Note: the PDK is modified. The flow below ran on IHP SG13G2 with a modified .lib file, in which the cells' delays, pin capacitances and power were randomly rescaled. The results are therefore not those of the original IHP SG13G2. The other PDK files (.lef, .gds, wire RC) are unchanged.

`config.mk`:
```
export PLATFORM = ihp-sg13g2
export DESIGN_NAME = exe_unit_pipe
export DESIGN_NICKNAME = d
export VERILOG_FILES = /design/src/rtl/exe_unit_pipe.sv
export SDC_FILE = /design/constraint.sdc
export NUM_CORES = 1
export LEC_CHECK = 0
export BUFFER_PORTS_ARGS = -buffer_cell sg13g2_buf_2
export CAP_MARGIN = 20
export CORE_UTILIZATION = 55
export DETAILED_ROUTE_END_ITERATION = 6
export HOLD_SLACK_MARGIN = 0.08
export LIB_FILES = /design/modified/sg13g2_stdcell_typ_1p20V_25C.lib
export PLACE_DENSITY = 0.77
export SKIP_CTS_REPAIR_TIMING = 1
export SLEW_MARGIN = 20
export SYNTH_ARGS = -nofsm -noshare
export SYNTH_HDL_FRONTEND = slang
export SYNTH_SLANG_ARGS = --single-unit
```
`constraint.sdc`:
```
create_clock -name i_clk -period 7.45 [get_ports i_clk]
set_input_delay 1.1175 -clock i_clk [delete_from_list [all_inputs] [get_ports i_clk]]
set_output_delay 1.1175 -clock i_clk [all_outputs]
set_load 0.03 [all_outputs]
```
`src/rtl/exe_unit_pipe.sv`:
```
// Signed execution unit: single-cycle ALU ops plus an iterative shift-add
// multiply, with valid/ready handshakes on both the issue and writeback sides.
module exe_unit_pipe #(
  parameter int ARG_BITS = 8,
  parameter int CNT_BITS = $clog2(ARG_BITS + 1)
) (
  input  logic                i_clk,
  input  logic                i_rst,
  input  logic                i_valid,
  output logic                o_ready,
  input  logic [2:0]          i_oper,
  input  logic [ARG_BITS-1:0] i_argA,
  input  logic [ARG_BITS-1:0] i_argB,
  output logic                o_valid,
  input  logic                i_ready,
  output logic [ARG_BITS-1:0] o_result,
  output logic [3:0]          o_status
);

  localparam int N = ARG_BITS;
  localparam logic [N-1:0] MAX_C   = {1'b0, {(N-1){1'b1}}};
  localparam logic [N-1:0] MIN_C   = {1'b1, {(N-1){1'b0}}};
  localparam logic [N-1:0] ONE_C   = {{(N-1){1'b0}}, 1'b1};
  localparam logic [N-1:0] NB_C    = N'(N);
  localparam logic [N:0]   NW_C    = (N+1)'(N);
  localparam logic [CNT_BITS-1:0] LAST_C  = CNT_BITS'(N - 1);
  localparam logic [CNT_BITS-1:0] CINC_C  = {{(CNT_BITS-1){1'b0}}, 1'b1};

  typedef enum logic [1:0] {
    S_IDLE = 2'd0,
    S_BUSY = 2'd1,
    S_DONE = 2'd2
  } state_t;

  state_t              state_q;
  logic [CNT_BITS-1:0] cnt_q;
  logic [2*N-1:0]      acc_q;
  logic [2*N-1:0]      mcand_q;
  logic [N-1:0]        mplier_q;
  logic                neg_q;

  logic                accept_s;
  logic [N-1:0]        alu_res_s;
  logic                alu_ov_s;
  logic                alu_err_s;
  logic [N:0]          a_ext_s;
  logic [N:0]          b_ext_s;
  logic [N:0]          sum_s;
  logic [N:0]          diff_s;
  logic [N:0]          negb_s;
  logic [N-1:0]        abs_a_s;
  logic [N-1:0]        abs_b_s;
  logic [2*N-1:0]      acc_step_s;
  logic [2*N:0]        prod_s;
  logic [N-1:0]        mul_res_s;
  logic                mul_ov_s;

  function automatic logic parity_f(input logic [N-1:0] v);
    return ^v;
  endfunction

  function automatic logic [3:0] status_f(input logic [N-1:0] r, input logic ov,
                                          input logic err);
    return {err, &r, ov, parity_f(r)};
  endfunction

  // DONE forwards writeback readiness so a new op can issue as the old result retires.
  assign o_ready  = (state_q == S_IDLE) || ((state_q == S_DONE) && i_ready);
  assign accept_s = i_valid && o_ready;

  assign a_ext_s = {i_argA[N-1], i_argA};
  assign b_ext_s = {i_argB[N-1], i_argB};
  assign sum_s   = a_ext_s + b_ext_s;
  assign diff_s  = a_ext_s - b_ext_s;
  assign negb_s  = {(N+1){1'b0}} - b_ext_s;
  // Magnitudes are unsigned, so the most negative operand still has a representable |x|.
  assign abs_a_s = i_argA[N-1] ? ({N{1'b0}} - i_argA) : i_argA;
  assign abs_b_s = i_argB[N-1] ? ({N{1'b0}} - i_argB) : i_argB;

  // Single-cycle operation datapath.
  always_comb begin
    alu_res_s = {N{1'b0}};
    alu_ov_s  = 1'b0;
    alu_err_s = 1'b0;
    case (i_oper)
      3'd0: begin
        if (i_argB[N-1]) begin
          if (negb_s >= NW_C) begin
            alu_res_s = {N{1'b0}};
          end else begin
            alu_res_s = i_argA << negb_s;
          end
        end else begin
          alu_err_s = 1'b1;
        end
      end
      3'd1: begin
        alu_res_s = ($signed(i_argA) > $signed(i_argB)) ? ONE_C : {N{1'b0}};
      end
      3'd2: begin
        if (!i_argB[N-1] && (i_argB < NB_C)) begin
          alu_res_s = i_argA & ~(ONE_C << i_argB);
        end else begin
          alu_err_s = 1'b1;
        end
      end
      3'd3: begin
        alu_res_s = abs_a_s;
        alu_ov_s  = (i_argA == MIN_C);
      end
      3'd4: begin
        if (sum_s[N] != sum_s[N-1]) begin
          alu_ov_s  = 1'b1;
          alu_res_s = sum_s[N] ? MIN_C : MAX_C;
        end else begin
          alu_res_s = sum_s[N-1:0];
        end
      end
      3'd5: begin
        if (diff_s[N] != diff_s[N-1]) begin
          alu_ov_s  = 1'b1;
          alu_res_s = diff_s[N] ? MIN_C : MAX_C;
        end else begin
          alu_res_s = diff_s[N-1:0];
        end
      end
      default: begin
        alu_err_s = 1'b1;
      end
    endcase
  end

  // Final multiply step: the last partial product folds in combinationally before the sign is applied.
  always_comb begin
    acc_step_s = acc_q + (mplier_q[0] ? mcand_q : {(2*N){1'b0}});
    if (neg_q) begin
      prod_s = {(2*N+1){1'b0}} - {1'b0, acc_step_s};
    end else begin
      prod_s = {1'b0, acc_step_s};
    end
    mul_res_s = prod_s[N-1:0];
    mul_ov_s  = !((&prod_s[2*N:N-1]) || !(|prod_s[2*N:N-1]));
  end

  // Control FSM with registered result, status and valid.
  always_ff @(posedge i_clk or posedge i_rst) begin
    if (i_rst) begin
      state_q  <= S_IDLE;
      cnt_q    <= {CNT_BITS{1'b0}};
      acc_q    <= {(2*N){1'b0}};
      mcand_q  <= {(2*N){1'b0}};
      mplier_q <= {N{1'b0}};
      neg_q    <= 1'b0;
      o_valid  <= 1'b0;
      o_result <= {N{1'b0}};
      o_status <= 4'b0000;
    end else begin
      case (state_q)
        S_IDLE, S_DONE: begin
          if (accept_s) begin
            if (i_oper == 3'd6) begin
              state_q  <= S_BUSY;
              cnt_q    <= {CNT_BITS{1'b0}};
              acc_q    <= {(2*N){1'b0}};
              mcand_q  <= {{N{1'b0}}, abs_a_s};
              mplier_q <= abs_b_s;
              neg_q    <= i_argA[N-1] ^ i_argB[N-1];
              o_valid  <= 1'b0;
            end else begin
              state_q  <= S_DONE;
              o_result <= alu_res_s;
              o_status <= status_f(alu_res_s, alu_ov_s, alu_err_s);
              o_valid  <= 1'b1;
            end
          end else if ((state_q == S_DONE) && i_ready) begin
            state_q <= S_IDLE;
            o_valid <= 1'b0;
          end else begin
            state_q <= state_q;
          end
        end
        S_BUSY: begin
          acc_q    <= acc_step_s;
          mcand_q  <= {mcand_q[2*N-2:0], 1'b0};
          mplier_q <= {1'b0, mplier_q[N-1:1]};
          cnt_q    <= cnt_q + CINC_C;
          if (cnt_q == LAST_C) begin
            state_q  <= S_DONE;
            o_result <= mul_res_s;
            o_status <= status_f(mul_res_s, mul_ov_s, 1'b0);
            o_valid  <= 1'b1;
          end else begin
            state_q <= S_BUSY;
          end
        end
        default: begin
          state_q <= S_IDLE;
          o_valid <= 1'b0;
        end
      endcase
    end
  end

endmodule

```
`ihp-sg13g2_excerpts/config.mk`:
```
# Excerpt of ihp-sg13g2/config.mk
# A value set with ?= is a default, which the design's own settings replace.
export DONT_USE_CELLS += \
sg13g2_lgcp_1 \
sg13g2_sighold \
sg13g2_slgcp_1 \
sg13g2_dfrbp_2
export MIN_ROUTING_LAYER    ?= Metal2
export MAX_ROUTING_LAYER    ?= Metal5
```
`ihp-sg13g2_excerpts/tech.lef`:
```
# Excerpt of ihp-sg13g2/lef/sg13g2_tech.lef
LAYER Metal1
  TYPE ROUTING ;
  DIRECTION HORIZONTAL ;
  PITCH 0.42 ;
  WIDTH 0.16 ;
END Metal1
LAYER Metal2
  TYPE ROUTING ;
  DIRECTION VERTICAL ;
  PITCH 0.48 ;
  WIDTH 0.20 ;
END Metal2
LAYER Metal3
  TYPE ROUTING ;
  DIRECTION HORIZONTAL ;
  PITCH 0.42 ;
  WIDTH 0.20 ;
END Metal3
LAYER Metal4
  TYPE ROUTING ;
  DIRECTION VERTICAL ;
  PITCH 0.48 ;
  WIDTH 0.20 ;
END Metal4
LAYER Metal5
  TYPE ROUTING ;
  DIRECTION HORIZONTAL ;
  PITCH 0.42 ;
  WIDTH 0.20 ;
END Metal5
# Excerpt of ihp-sg13g2/lef/sg13g2_stdcell.lef
SITE CoreSite
  CLASS CORE ;
  SIZE 0.48 BY 3.78 ;
END CoreSite
```
`ihp-sg13g2_excerpts/setRC.tcl`:
```
# Excerpt of ihp-sg13g2/setRC.tcl
# kohm/um and pF/um, for estimates until the routed wires are extracted.
set_layer_rc -layer Metal2 -resistance 2.53519E-03 -capacitance 1.69121E-04
set_layer_rc -layer Metal3 -resistance 1.54329E-03 -capacitance 1.82832E-04
set_layer_rc -layer Metal4 -resistance 6.31424E-04 -capacitance 1.66454E-04
set_layer_rc -layer Metal5 -resistance 6.84051E-04 -capacitance 8.57431E-05
set_wire_rc -signal -resistance 2.07259E-03 -capacitance 1.73072E-04
set_wire_rc -clock -resistance 2.48603E-03 -capacitance 1.44812E-04
```
`ihp-sg13g2_excerpts/modified/cells.lib`:
```
/* Modified .lib (not the original IHP SG13G2 values) */
/* Excerpt of the modified library that the flow read. It holds, for a selection of cell families,
   the type with the most total area after synthesis. It also covers part of the worst setup path
   after layout. Delay tables are given for some arcs of that path, cut to the rows and columns near
   its slews and loads. Where several tables fit an arc's edges, the slowest sets its delay; tables
   that set no delay on this path are left out. Further tables are examples, with their first few
   index points only. Everything else is left out. */
/* /design/modified/sg13g2_stdcell_typ_1p20V_25C.lib (modified) */
library (sg13g2_stdcell_typ_1p20V_25C) {
  delay_model : table_lookup;
  capacitive_load_unit (1,pf);
  leakage_power_unit : "1pW";
  time_unit : "1ns";
  voltage_unit : "1V";
  input_threshold_pct_fall : 50;
  input_threshold_pct_rise : 50;
  nom_voltage : 1.2;
  output_threshold_pct_fall : 50;
  output_threshold_pct_rise : 50;
  slew_lower_threshold_pct_fall : 20;
  slew_lower_threshold_pct_rise : 20;
  slew_upper_threshold_pct_fall : 80;
  slew_upper_threshold_pct_rise : 80;
  power_lut_template (POWER_7x7ds1) {
    variable_1 : input_transition_time;
    variable_2 : total_output_net_capacitance;
  }
  lu_table_template (TIMING_DELAY_7x7ds1) {
    variable_1 : input_net_transition;
    variable_2 : total_output_net_capacitance;
  }
  power_lut_template (passive_POWER_7x1ds1) {
    variable_1 : input_transition_time;
  }
  cell (sg13g2_a21oi_1) {
    area : 9.072;
    cell_leakage_power : 122.49;
    pin (Y) {
      direction : "output";
      function : "!((A1*A2)+B1)";
    }
    pin (A1) {
      direction : "input";
      capacitance : 0.00198919;
    }
    pin (A2) {
      direction : "input";
      capacitance : 0.00201266;
    }
    pin (B1) {
      direction : "input";
      capacitance : 0.00189967;
    }
  }
  cell (sg13g2_a221oi_1) {
    area : 14.5152;
    pin (Y) {
      direction : "output";
      function : "!((A1*A2)+(B1*B2)+C1)";
      timing () {
        related_pin : "A2";
        timing_sense : negative_unate;
        timing_type : combinational;
        when : "(A1 * B1 * !B2 * !C1)";
        cell_rise (TIMING_DELAY_7x7ds1) {
          index_1 ("0.0186, 0.0966, 0.174");
          index_2 ("0.001, 0.0234, 0.039");
          values ( \
            "0.118621, 0.318279, 0.455509", \
            "0.148888, 0.349803, 0.48724", \
            "0.16945, 0.373222, 0.510878" \
          );
        }
      }
    }
    pin (A1) {
      direction : "input";
      capacitance : 0.00195792;
    }
    pin (A2) {
      direction : "input";
      capacitance : 0.00198163;
    }
    pin (B1) {
      direction : "input";
      capacitance : 0.00193019;
    }
    pin (B2) {
      direction : "input";
      capacitance : 0.00199359;
    }
    pin (C1) {
      direction : "input";
      capacitance : 0.00188489;
    }
  }
  cell (sg13g2_and2_1) {
    area : 9.072;
    cell_leakage_power : 92.1987;
    pin (X) {
      direction : "output";
      function : "(A*B)";
      timing () {
        related_pin : "A";
        timing_sense : positive_unate;
        timing_type : combinational;
        cell_rise (TIMING_DELAY_7x7ds1) {
          index_1 ("0.0186, 0.0966, 0.174");
          index_2 ("0.001, 0.0234, 0.039");
          values ( \
            "0.0656345, 0.133731, 0.176997", \
            "0.0975023, 0.166563, 0.209753", \
            "0.118415, 0.188293, 0.231708" \
          );
        }
      }
    }
    pin (A) {
      direction : "input";
      capacitance : 0.00175437;
    }
    pin (B) {
      direction : "input";
      capacitance : 0.00174992;
    }
  }
  cell (sg13g2_buf_1) {
    area : 7.2576;
    cell_leakage_power : 132.38;
    pin (X) {
      direction : "output";
      function : "A";
    }
    pin (A) {
      direction : "input";
      capacitance : 0.00226339;
    }
  }
  cell (sg13g2_buf_2) {
    area : 9.072;
    pin (X) {
      direction : "output";
      function : "A";
      timing () {
        related_pin : "A";
        timing_sense : positive_unate;
        timing_type : combinational;
        cell_rise (TIMING_DELAY_7x7ds1) {
          index_1 ("0.0186, 0.0966");
          index_2 ("0.001, 0.0468");
          values ( \
            "0.0644785, 0.145132", \
            "0.107535, 0.189431" \
          );
        }
      }
    }
    pin (A) {
      direction : "input";
      capacitance : 0.00261926;
    }
  }
  cell (sg13g2_dfrbpq_1) {
    area : 48.9888;
    cell_leakage_power : 336.941;
    pin (Q) {
      direction : "output";
      function : "IQ";
      timing () {
        related_pin : "CLK";
        timing_sense : non_unate;
        timing_type : rising_edge;
        cell_rise (TIMING_DELAY_7x7ds1) {
          index_1 ("0.0186, 0.0966");
          index_2 ("0.001, 0.0234");
          values ( \
            "0.253225, 0.358921", \
            "0.31409, 0.420717" \
          );
        }
      }
    }
    pin (CLK) {
      direction : "input";
      capacitance : 0.0026035;
      internal_power () {
        rise_power (passive_POWER_7x1ds1) {
          index_1 ("0.0186, 0.0966");
          values ( \
            "0.0177853, 0.0171634" \
          );
        }
      }
    }
    pin (D) {
      direction : "input";
      capacitance : 0.00133444;
    }
    pin (RESET_B) {
      direction : "input";
      capacitance : 0.00478146;
    }
    ff (IQ,IQN) {
      clear : "RESET_B'";
      clocked_on : "CLK";
      next_state : "D";
    }
  }
  cell (sg13g2_inv_1) {
    area : 5.4432;
    cell_leakage_power : 54.1828;
    pin (Y) {
      direction : "output";
      function : "!(A)";
      timing () {
        related_pin : "A";
        timing_sense : negative_unate;
        timing_type : combinational;
        cell_rise (TIMING_DELAY_7x7ds1) {
          index_1 ("0.0186, 0.0966, 0.174");
          index_2 ("0.001, 0.0234");
          values ( \
            "0.020976, 0.0865948", \
            "0.0406301, 0.129927", \
            "0.0504485, 0.164251" \
          );
        }
      }
    }
    pin (A) {
      direction : "input";
      capacitance : 0.00260938;
    }
  }
  cell (sg13g2_mux4_1) {
    area : 38.1024;
    cell_leakage_power : 511.473;
    pin (X) {
      direction : "output";
      function : "(A0*(!S0*!S1))+(A1*(S0*!S1))+(A2*(!S0*S1))+(A3*(S0*S1))";
      timing () {
        related_pin : "A0";
        timing_sense : positive_unate;
        timing_type : combinational;
        cell_rise (TIMING_DELAY_7x7ds1) {
          index_1 ("0.0186, 0.0966");
          index_2 ("0.001, 0.0234, 0.039");
          values ( \
            "0.20349, 0.321419, 0.38797", \
            "0.25226, 0.370389, 0.436966" \
          );
        }
      }
    }
    pin (A0) {
      direction : "input";
      capacitance : 0.0019755;
    }
    pin (A1) {
      direction : "input";
      capacitance : 0.00195942;
    }
    pin (A2) {
      direction : "input";
      capacitance : 0.00197455;
    }
    pin (A3) {
      direction : "input";
      capacitance : 0.0020184;
    }
    pin (S0) {
      direction : "input";
      capacitance : 0.00585663;
    }
    pin (S1) {
      direction : "input";
      capacitance : 0.00356282;
    }
  }
  cell (sg13g2_nand2_1) {
    area : 7.2576;
    cell_leakage_power : 55.247;
    pin (Y) {
      direction : "output";
      function : "!(A*B)";
      timing () {
        related_pin : "A";
        timing_sense : negative_unate;
        timing_type : combinational;
        cell_fall (TIMING_DELAY_7x7ds1) {
          index_1 ("0.3294, 0.6408");
          index_2 ("0.001, 0.0234, 0.039");
          values ( \
            "0.137501, 0.424306, 0.557852", \
            "0.178593, 0.560546, 0.730942" \
          );
        }
      }
      internal_power () {
        related_pin : "B";
        rise_power (POWER_7x7ds1) {
          index_1 ("0.0186, 0.0966, 0.174");
          index_2 ("0.001, 0.0234");
          values ( \
            "0.00374039, 0.0040233", \
            "0.00344787, 0.00376227", \
            "0.00367095, 0.00364402" \
          );
        }
      }
    }
    pin (A) {
      direction : "input";
      capacitance : 0.0026262;
    }
    pin (B) {
      direction : "input";
      capacitance : 0.00271009;
    }
  }
  cell (sg13g2_nand3_1) {
    area : 9.072;
    pin (Y) {
      direction : "output";
      function : "!(A*B*C)";
      timing () {
        related_pin : "A";
        timing_sense : negative_unate;
        timing_type : combinational;
        cell_fall (TIMING_DELAY_7x7ds1) {
          index_1 ("0.0186, 0.0966, 0.174");
          index_2 ("0.001, 0.0234");
          values ( \
            "0.0724838, 0.297401", \
            "0.114544, 0.358184", \
            "0.141295, 0.416343" \
          );
        }
      }
    }
    pin (A) {
      direction : "input";
      capacitance : 0.00262059;
    }
    pin (B) {
      direction : "input";
      capacitance : 0.00273864;
    }
    pin (C) {
      direction : "input";
      capacitance : 0.00271104;
    }
  }
  cell (sg13g2_nor2_1) {
    area : 7.2576;
    cell_leakage_power : 69.6557;
    pin (Y) {
      direction : "output";
      function : "!(A+B)";
      timing () {
        related_pin : "A";
        timing_sense : negative_unate;
        timing_type : combinational;
        cell_rise (TIMING_DELAY_7x7ds1) {
          index_1 ("0.0186, 0.0966");
          index_2 ("0.001, 0.0234");
          values ( \
            "0.0444648, 0.183292", \
            "0.0695472, 0.216282" \
          );
        }
      }
    }
    pin (A) {
      direction : "input";
      capacitance : 0.00261498;
    }
    pin (B) {
      direction : "input";
      capacitance : 0.00251039;
    }
  }
  cell (sg13g2_o21ai_1) {
    area : 9.072;
    cell_leakage_power : 163.366;
    pin (Y) {
      direction : "output";
      function : "!((A1+A2)*B1)";
      timing () {
        related_pin : "A2";
        timing_sense : negative_unate;
        timing_type : combinational;
        cell_fall (TIMING_DELAY_7x7ds1) {
          index_1 ("0.0966, 0.174");
          index_2 ("0.001, 0.0234");
          values ( \
            "0.0725761, 0.19574", \
            "0.0873147, 0.229276" \
          );
        }
      }
      internal_power () {
        related_pin : "B1";
        rise_power (POWER_7x7ds1) {
          index_1 ("0.0186, 0.0966, 0.174");
          index_2 ("0.001, 0.0234, 0.039");
          values ( \
            "0.00220946, 0.00287948, 0.00286953", \
            "0.00200937, 0.00257155, 0.00262239", \
            "0.00220282, 0.00238282, 0.00256072" \
          );
        }
      }
    }
    pin (A1) {
      direction : "input";
      capacitance : 0.00276467;
    }
    pin (A2) {
      direction : "input";
      capacitance : 0.00273929;
    }
    pin (B1) {
      direction : "input";
      capacitance : 0.0026319;
    }
  }
  cell (sg13g2_or2_1) {
    area : 9.072;
    cell_leakage_power : 145.917;
    pin (X) {
      direction : "output";
      function : "(A+B)";
      timing () {
        related_pin : "A";
        timing_sense : positive_unate;
        timing_type : combinational;
        cell_rise (TIMING_DELAY_7x7ds1) {
          index_1 ("0.0186, 0.0966, 0.174");
          index_2 ("0.001, 0.0234, 0.039");
          values ( \
            "0.0800407, 0.173724, 0.235399", \
            "0.132813, 0.22724, 0.28899", \
            "0.166846, 0.262507, 0.324199" \
          );
        }
      }
    }
    pin (A) {
      direction : "input";
      capacitance : 0.00170344;
    }
    pin (B) {
      direction : "input";
      capacitance : 0.00158501;
    }
  }
  cell (sg13g2_xnor2_1) {
    area : 14.5152;
    cell_leakage_power : 136.337;
    pin (Y) {
      direction : "output";
      function : "!(A^B)";
      timing () {
        related_pin : "A";
        timing_sense : positive_unate;
        timing_type : combinational;
        when : "B";
        cell_rise (TIMING_DELAY_7x7ds1) {
          index_1 ("0.0966, 0.174, 0.3294");
          index_2 ("0.001, 0.0234");
          values ( \
            "0.144435, 0.240293", \
            "0.173896, 0.271299", \
            "0.216477, 0.316958" \
          );
        }
      }
    }
    pin (A) {
      direction : "input";
      capacitance : 0.00505961;
    }
    pin (B) {
      direction : "input";
      capacitance : 0.00457948;
    }
  }
}
```
# results with the modified .lib
; Yosys cells after proc, flatten, opt, wreduce, memory -nomap -nowiden
; Cells that the tools add are included.
[word_totals]
input_bits = 23
ff_bits = 60
[op_classes]
bitwise_logic = 3
n_reduce_logical = 23
n_addsub = 8
shift = 2
muxes = 49
eq_ne = 17
order_cmp = 3
[op_table]
columns = op, n
row1 = 2-to-1 mux 8 bit, 14
row2 = 2-to-1 mux 16 bit, 5
row3 = one-hot mux 16 bit (2 select lines), 2
row4 = one-hot mux 8 bit (6 select lines), 1
row5 = one-hot mux 8 bit (2 select lines), 2
row6 = 2-to-1 mux 4 bit, 5
row7 = 2-to-1 mux 17 bit, 1
row8 = "subtractor 1 x 16 -> 17 bit, first input constant", 1
row9 = adder 16 bit, 1
row10 = one-hot mux 4 bit (2 select lines), 2
row11 = AND reduction 8 bit, 2
row12 = parity 8 bit, 2
row13 = "subtractor 1 x 8 -> 8 bit, first input constant", 2
row14 = AND reduction 10 bit, 1
row15 = OR reduction 10 bit, 1
row16 = adder 8 x 8 -> 9 bit, 1
row17 = "== test 3 bit, second input constant", 3
row18 = ">= comparator 9 x 4 -> 1 bit, second input constant", 1
row19 = 2-to-1 mux 1 bit, 9
row20 = << shifter 8 x 9 -> 8 bit, 1
row21 = "subtractor 1 x 8 -> 9 bit, first input constant", 1
row22 = subtractor 8 x 8 -> 9 bit, 1
row23 = AND 8 bit, 1
row24 = "== test 8 bit, second input constant", 1
row25 = 29 further kinds, 44

; Longest topological paths before layout
[depth]
depth_word = 10
depth_mapped = 18
ltp_nobuf = 13

; Worst setup path before layout
; Ideal clock, no wire load.
[synth_path]
path_type = in2reg
start = input i_argA[0]
end = register o_status[0]
cell_stages = 16
setup_slack_ps = 3929
t_required_ps = 7238
t_arrival_ps = 3309
path_cell_list = nand2b_1 o21ai_1 a21o_1 buf_1 a221oi_1 buf_1 a21o_1 buf_1 nand2_1 nand4_1 xnor2_1 xnor2_1 xnor2_1 xnor2_1 xnor2_1 o21ai_1
[synth_between]
elab_chain_cells = 8
word_cells_on_any_way = 22
[synth_rtl]
columns = item, line_no
row1 = start: declaration, 12  ; input logic [ARG_BITS-1:0] i_argA,
row2 = subtractor 8 x 8 -> 9 bit (tied with other cells), 74  ; assign diff_s = a_ext_s - b_ext_s;
row3 = 2-to-1 mux 8 bit (tied with other cells), 122  ; alu_res_s = diff_s[N] ? MIN_C : MAX_C;
row4 = "2-to-1 mux 8 bit, on equally long branches", "120, 112, 87"
row5 = one-hot mux 8 bit (6 select lines) *, 85  ; case (i_oper)
row6 = parity 8 bit *, 59  ; return ^v;
row7 = 2-to-1 mux 4 bit *, 161  ; if (i_oper == 3'd6) begin
row8 = 2-to-1 mux 4 bit *, 160  ; if (accept_s) begin
row9 = one-hot mux 4 bit (2 select lines) *, 158  ; case (state_q)
row10 = end signal: assignment, 172  ; o_status <= status_f(alu_res_s, alu_ov_s, alu_err_s);
row11 = end signal: assignment, 190  ; o_status <= status_f(mul_res_s, mul_ov_s, 1'b0);
row12 = end: declaration, 17  ; output logic [3:0] o_status
; Every way passes the cells marked *; elsewhere a longest branch is shown, timed or not. The select of a mux whose other input is x is not followed.
; A chain may end at the register's enable or synchronous reset.

; Worst setup path in the final report
[layout_path]
start = input i_argA[1]
end = register o_status[0]
; Same word-level chain as after synthesis.

; Cells and area after synthesis, for the excerpt's cell types
[synth_cell_usage]
columns = cell_type, n, area_um2
row1 = dfrbpq_1, 60, 2939.3
row2 = o21ai_1, 101, 916.3
row3 = nand2_1, 98, 711.2
row4 = xnor2_1, 48, 696.7
row5 = a21oi_1, 70, 635.0
row6 = nor2_1, 78, 566.1
row7 = nand3_1, 55, 499.0
row8 = buf_1, 66, 479.0
row9 = a221oi_1, 24, 348.4
row10 = inv_1, 44, 239.5
row11 = and2_1, 26, 235.9
row12 = mux4_1, 5, 190.5
row13 = buf_2, 17, 154.2
row14 = or2_1, 9, 81.6
row15 = types not in the excerpt (23), 228, 2769.5
row16 = total, 929, 11462.3

; Worst setup path after layout, arc by arc
; Extracted parasitics: loads include the wires, and delays are computed at the effective capacitance, not at the whole load.
[layout_launch]
path_type = in2reg
input_arrival_ns = 1.1175
[layout_path_arcs]
columns = cell_type, pins, edges, wire_delay_in_ns, input_slew_ns, load_cap_pF, cell_delay_ns, out_arrival_ns
row1 = buf_2, A -> X, rise -> rise, 0.0001, 0.0001, 0.0064, 0.0637, 1.1813
row2 = buf_1, A -> X, rise -> rise, 0.0001, 0.0275, 0.0307, 0.1604, 1.3417
row3 = nand3_1, A -> Y, rise -> fall, 0.0001, 0.1505, 0.0060, 0.1920, 1.5338
row4 = a221oi_1, A2 -> Y, fall -> rise, 0.0000, 0.1550, 0.0058, 0.2079, 1.7417
row5 = nand3b_1, A_N -> Y, rise -> rise, 0.0000, 0.1458, 0.0141, 0.2311, 1.9728
row6 = nand3_1, B -> Y, rise -> fall, 0.0002, 0.1246, 0.0125, 0.2672, 2.2403
row7 = a221oi_1, B2 -> Y, fall -> rise, 0.0001, 0.2454, 0.0319, 0.4636, 2.7041
row8 = nand2_1, A -> Y, rise -> fall, 0.0004, 0.4542, 0.0046, 0.2069, 2.9114
row9 = nand4_1, B -> Y, fall -> rise, 0.0000, 0.1644, 0.0160, 0.2270, 3.1385
row10 = xnor2_1, A -> Y, rise -> rise, 0.0003, 0.1745, 0.0056, 0.1940, 3.3328
row11 = xnor2_1, B -> Y, rise -> rise, 0.0000, 0.1593, 0.0056, 0.1834, 3.5162
row12 = xnor2_1, B -> Y, rise -> rise, 0.0000, 0.1685, 0.0065, 0.1906, 3.7068
row13 = xnor2_1, B -> Y, rise -> rise, 0.0001, 0.1461, 0.0059, 0.1794, 3.8863
row14 = xnor2_1, A -> Y, rise -> rise, 0.0000, 0.1362, 0.0034, 0.1698, 4.0561
row15 = o21ai_1, A2 -> Y, rise -> fall, 0.0000, 0.1100, 0.0016, 0.0783, 4.1344
[layout_capture]
t_arrival_ns = 4.1344
t_required_ns = 7.6022
setup_slack_ns = 3.4678

# results with the modified .lib
==> qor.json <==
{
  "floorplanning": {
    "die_x_um": 179,
    "n_tap_cell": 0,
    "floorplan_die_area_um2": 32200,
    "io-pin-count": 37,
    "die_y_extent_um": 179,
    "initial_utilization_pct": 56.9,
    "row_count": 37,
    "placeableCoreArea_um2": 20100
  },
  "critical_path": {
    "timing.critical_path.to_type": "flip-flop",
    "worst_setup_path_start_kind": "input pin",
    "critical_path_arrival_ns": 4.13,
    "critPathRequiredTime_ns": 7.60,
    "timing_worst_setup_path_type": "in -> reg",
    "critical_path_peak_fanout": 8
  },
  "timing": {
    "max_freq_mhz": 251,
    "final_count_of_negative_setup_slack_endpoints": 0,
    "rsz0062_at_grt": "no",
    "fanout_violations": 1,
    "worst_hold_slack_ns": 0.422,
    "slew_viol_final": 0,
    "final.setup_skew_ns": 0.00715,
    "timing.max_slew.rel_slack_pct": 79.2,
    "max_slew.worst_pin.slew_ns": 0.522,
    "finalHoldViolations": 0,
    "final.period_utilization_pct": 53.5,
    "min_period_ns": 3.98,
    "fin_tns_setup_ns": 0
  },
  "synthesis": {
    "yosys_warnings": 1,
    "synth.lib_cells_used.distinct": 37,
    "netlist_area_um2": 11500,
    "synth_area_per_cell_um2": 12.3,
    "synthesis.instances": 929,
    "ys_ff_latch": 60,
    "postSynthNetCount": 952,
    "seq_area_frac_synth_pct": 25.6,
    "synth_flop_cell": "dfrbpq_1"
  },
  "pwr": {
    "total_switching_power_uw": 629,
    "sequentialPowerShare_pct": 40.0,
    "power_report.internal_total_uw": 1910,
    "share_clk_of_total_power_pct": 25.7,
    "swShare_pct": 24.7,
    "cellPowerDensity_nw_per_um2": 207,
    "combPwrFrac_pct": 34.3,
    "power.static_leakage_uw": 0.645,
    "irDropWorstVdd_mv": 10.7
  },
  "routing": {
    "viasPerCell": 7.01,
    "post-route-drc-count": 0,
    "routed_wire_length_per_instance_um": 25.8,
    "detailroute.via_count": 6782,
    "routed_wirelength_um": 24900,
    "detail_route.iter0.violations": 591,
    "drtAntennaViolNets": 0,
    "drt_pre_antenna_iters": 5
  },
  "grt": {
    "grt_pass1_wl_um": 40600,
    "gr-usage-all-layers_pct": 10.7,
    "grt_pass1_vias": 6586,
    "initial_antenna_violation_count": 0,
    "grt_start_max_net_pins": 17,
    "gr-total-overflow": 0
  },
  "clock_tree": {
    "cts_root_buffer": "buf_8",
    "cts-root-to-sink-buffers": 2,
    "cts.sinks": 60,
    "insertion_delay_ns": 0.34,
    "htree_levels": 4,
    "path_clk_slew_ns": 0.03,
    "tritoncts": "done",
    "numCtsBuffers": 17
  },
  "min_path": {
    "hold_path.class": "reg -> reg"
  },
  "cells_and_area": {
    "syn2layout_area_growth_pct": 6.98,
    "antenna_cells_inserted": 0,
    "finish.net_count": 988,
    "nFillCells": 1112,
    "layout-drive-gt1-share_pct": 7.24
  },
  "status": {
    "failing_checks": "fanout limit",
    "outcome": "finished, violations left"
  },
  "place": {
    "gp_congestion": 0.539,
    "io_buffer_count": 36,
    "place.detailed.hpwl_um": 19200
  },
  "run": {
    "max_cap_violations": 0
  }
}
==> placed cells by master (no fill, tap or decap), types with 2 or more instances in the layout <==
master,count
nor3_2,2
dfrbpq_1,60
mux4_1,5
a21oi_1,70
a21oi_2,2
a22oi_1,28
a221oi_1,24
nor4_2,5
or2_1,9
o21ai_1,101
buf_2,40
and3_1,10
nand2b_1,19
or4_1,3
nor2b_1,20
or3_1,2
a21o_1,29
buf_16,16
mux2_1,7
and2_1,26
nand4_1,20
inv_2,2
nor4_1,12
and4_1,3
xor2_1,20
inv_1,44
nor2_1,78
xnor2_1,48
nor3_1,21
nand3b_1,8
buf_1,77
nand2_1,98
nand3_1,55
==> kinds of logic (layout without fill, tap and decap cells) <==
group           Yosys count  count (layout)  share of synthesized area (%)
compound gates          254             254                           22.7
simple gates            393             393                           30.5
flops                    60              60                           25.6
mux                      12              12                           2.77
xor+xnor                 68              68                           8.61
buf+inv                 142             180                           9.81
==> flip-flops by register name, summed over array words and instances, names as in the netlist <==
register  flops
acc_q        16
cnt_q         4
mcand_q      16
mplier_q      8
neg_q         1
o_result      8
o_status      4
o_valid       1
state_q       2
==> path summary, 6_finish.rpt <==
path                                          from                      end  slack (ns)  cells past startpoint
min                            o_valid$_DFFE_PP0P_      o_valid$_DFFE_PP0P_        0.42                      2
max                                      i_argA[1]  o_status[0]$_DFFE_PP0P_        3.47                     15
min in group asynchronous                    i_rst     cnt_q[1]$_DFFE_PP0P_        1.16                      2
max in group asynchronous                    i_rst   mcand_q[3]$_DFFE_PP0P_        5.11                      6
max reg2reg                mplier_q[0]$_DFFE_PP0P_  o_status[0]$_DFFE_PP0P_        3.58                     16
min reg2reg                    o_valid$_DFFE_PP0P_      o_valid$_DFFE_PP0P_        0.42                      2
==> metrics by stage <==
step	instance area [um^2]	util [%]	total power [uW]	setup WS (ns)	cells
6_report	12300	60.9	2540	3.47	967
5_1_grt	12300	60.9	2670	3.16	967
4_1_cts	12300	60.9	2540	3.57	967
3_5_place_dp	11500	57.0	1870	3.20	946
3_3_place_gp	11500	57.0	1850	3.28	946
2_1_floorplan	11500	-	1720	3.93	929
==> power by group through the flow <==
| stage | clock, uW | sequential, uW | combinational, uW |
|---|---|---|---|
| after global routing | 675 | 1030 | 965 |
| after CTS | 659 | 1020 | 864 |
| final | 655 | 1020 | 873 |
| after global placement | 0 | 1020 | 835 |
| after floorplan | 0 | 1000 | 714 |
| after detailed placement | 0 | 1020 | 842 |
==> worst max-delay path: stages <==
cell	delay [ns]
buf_2	0.06
buf_1	0.16
nand3_1	0.19
a221oi_1	0.21
nand3b_1	0.23
nand3_1	0.27
a221oi_1	0.46
nand2_1	0.21
nand4_1	0.23
xnor2_1	0.19
xnor2_1	0.18
xnor2_1	0.19
xnor2_1	0.18
xnor2_1	0.17
o21ai_1	0.08
==> synthesized netlist by cell type (all sizes together) (23+ instances only) <==
cell | n | area [um^2]
xnor2 | 48 | 697
nor2 | 78 | 566
a21oi | 72 | 664
nand3 | 55 | 499
dfrbpq | 60 | 2940
a221oi | 24 | 348
a21o | 29 | 368
nand2 | 99 | 722
buf | 96 | 871
a22oi | 28 | 304
inv | 46 | 254
o21ai | 101 | 916
nor3 | 23 | 223
and2 | 26 | 236
==> metal layers <==
metal	wire length, um	track usage (%)	up-vias
Metal3	11200	17.2	268
Metal1	-	-	3352
Metal2	12000	26.1	3158
Metal5	5	0	-
Metal4	1700	0.575	4
==> layout make-up <==
| type | instances | area, um^2 | area share [%] |
|---|---|---|---|
| Sequential cell | 60 | 2940 | 24.0 |
| Inverter | 46 | 254 | 2.07 |
| Clock buffer | 21 | 786 | 6.41 |
| Timing Repair Buffer | 113 | 885 | 7.22 |
| Multi-Input combinational cell | 727 | 7400 | 60.3 |
Note: power is estimated with default switching activity, not from simulation.
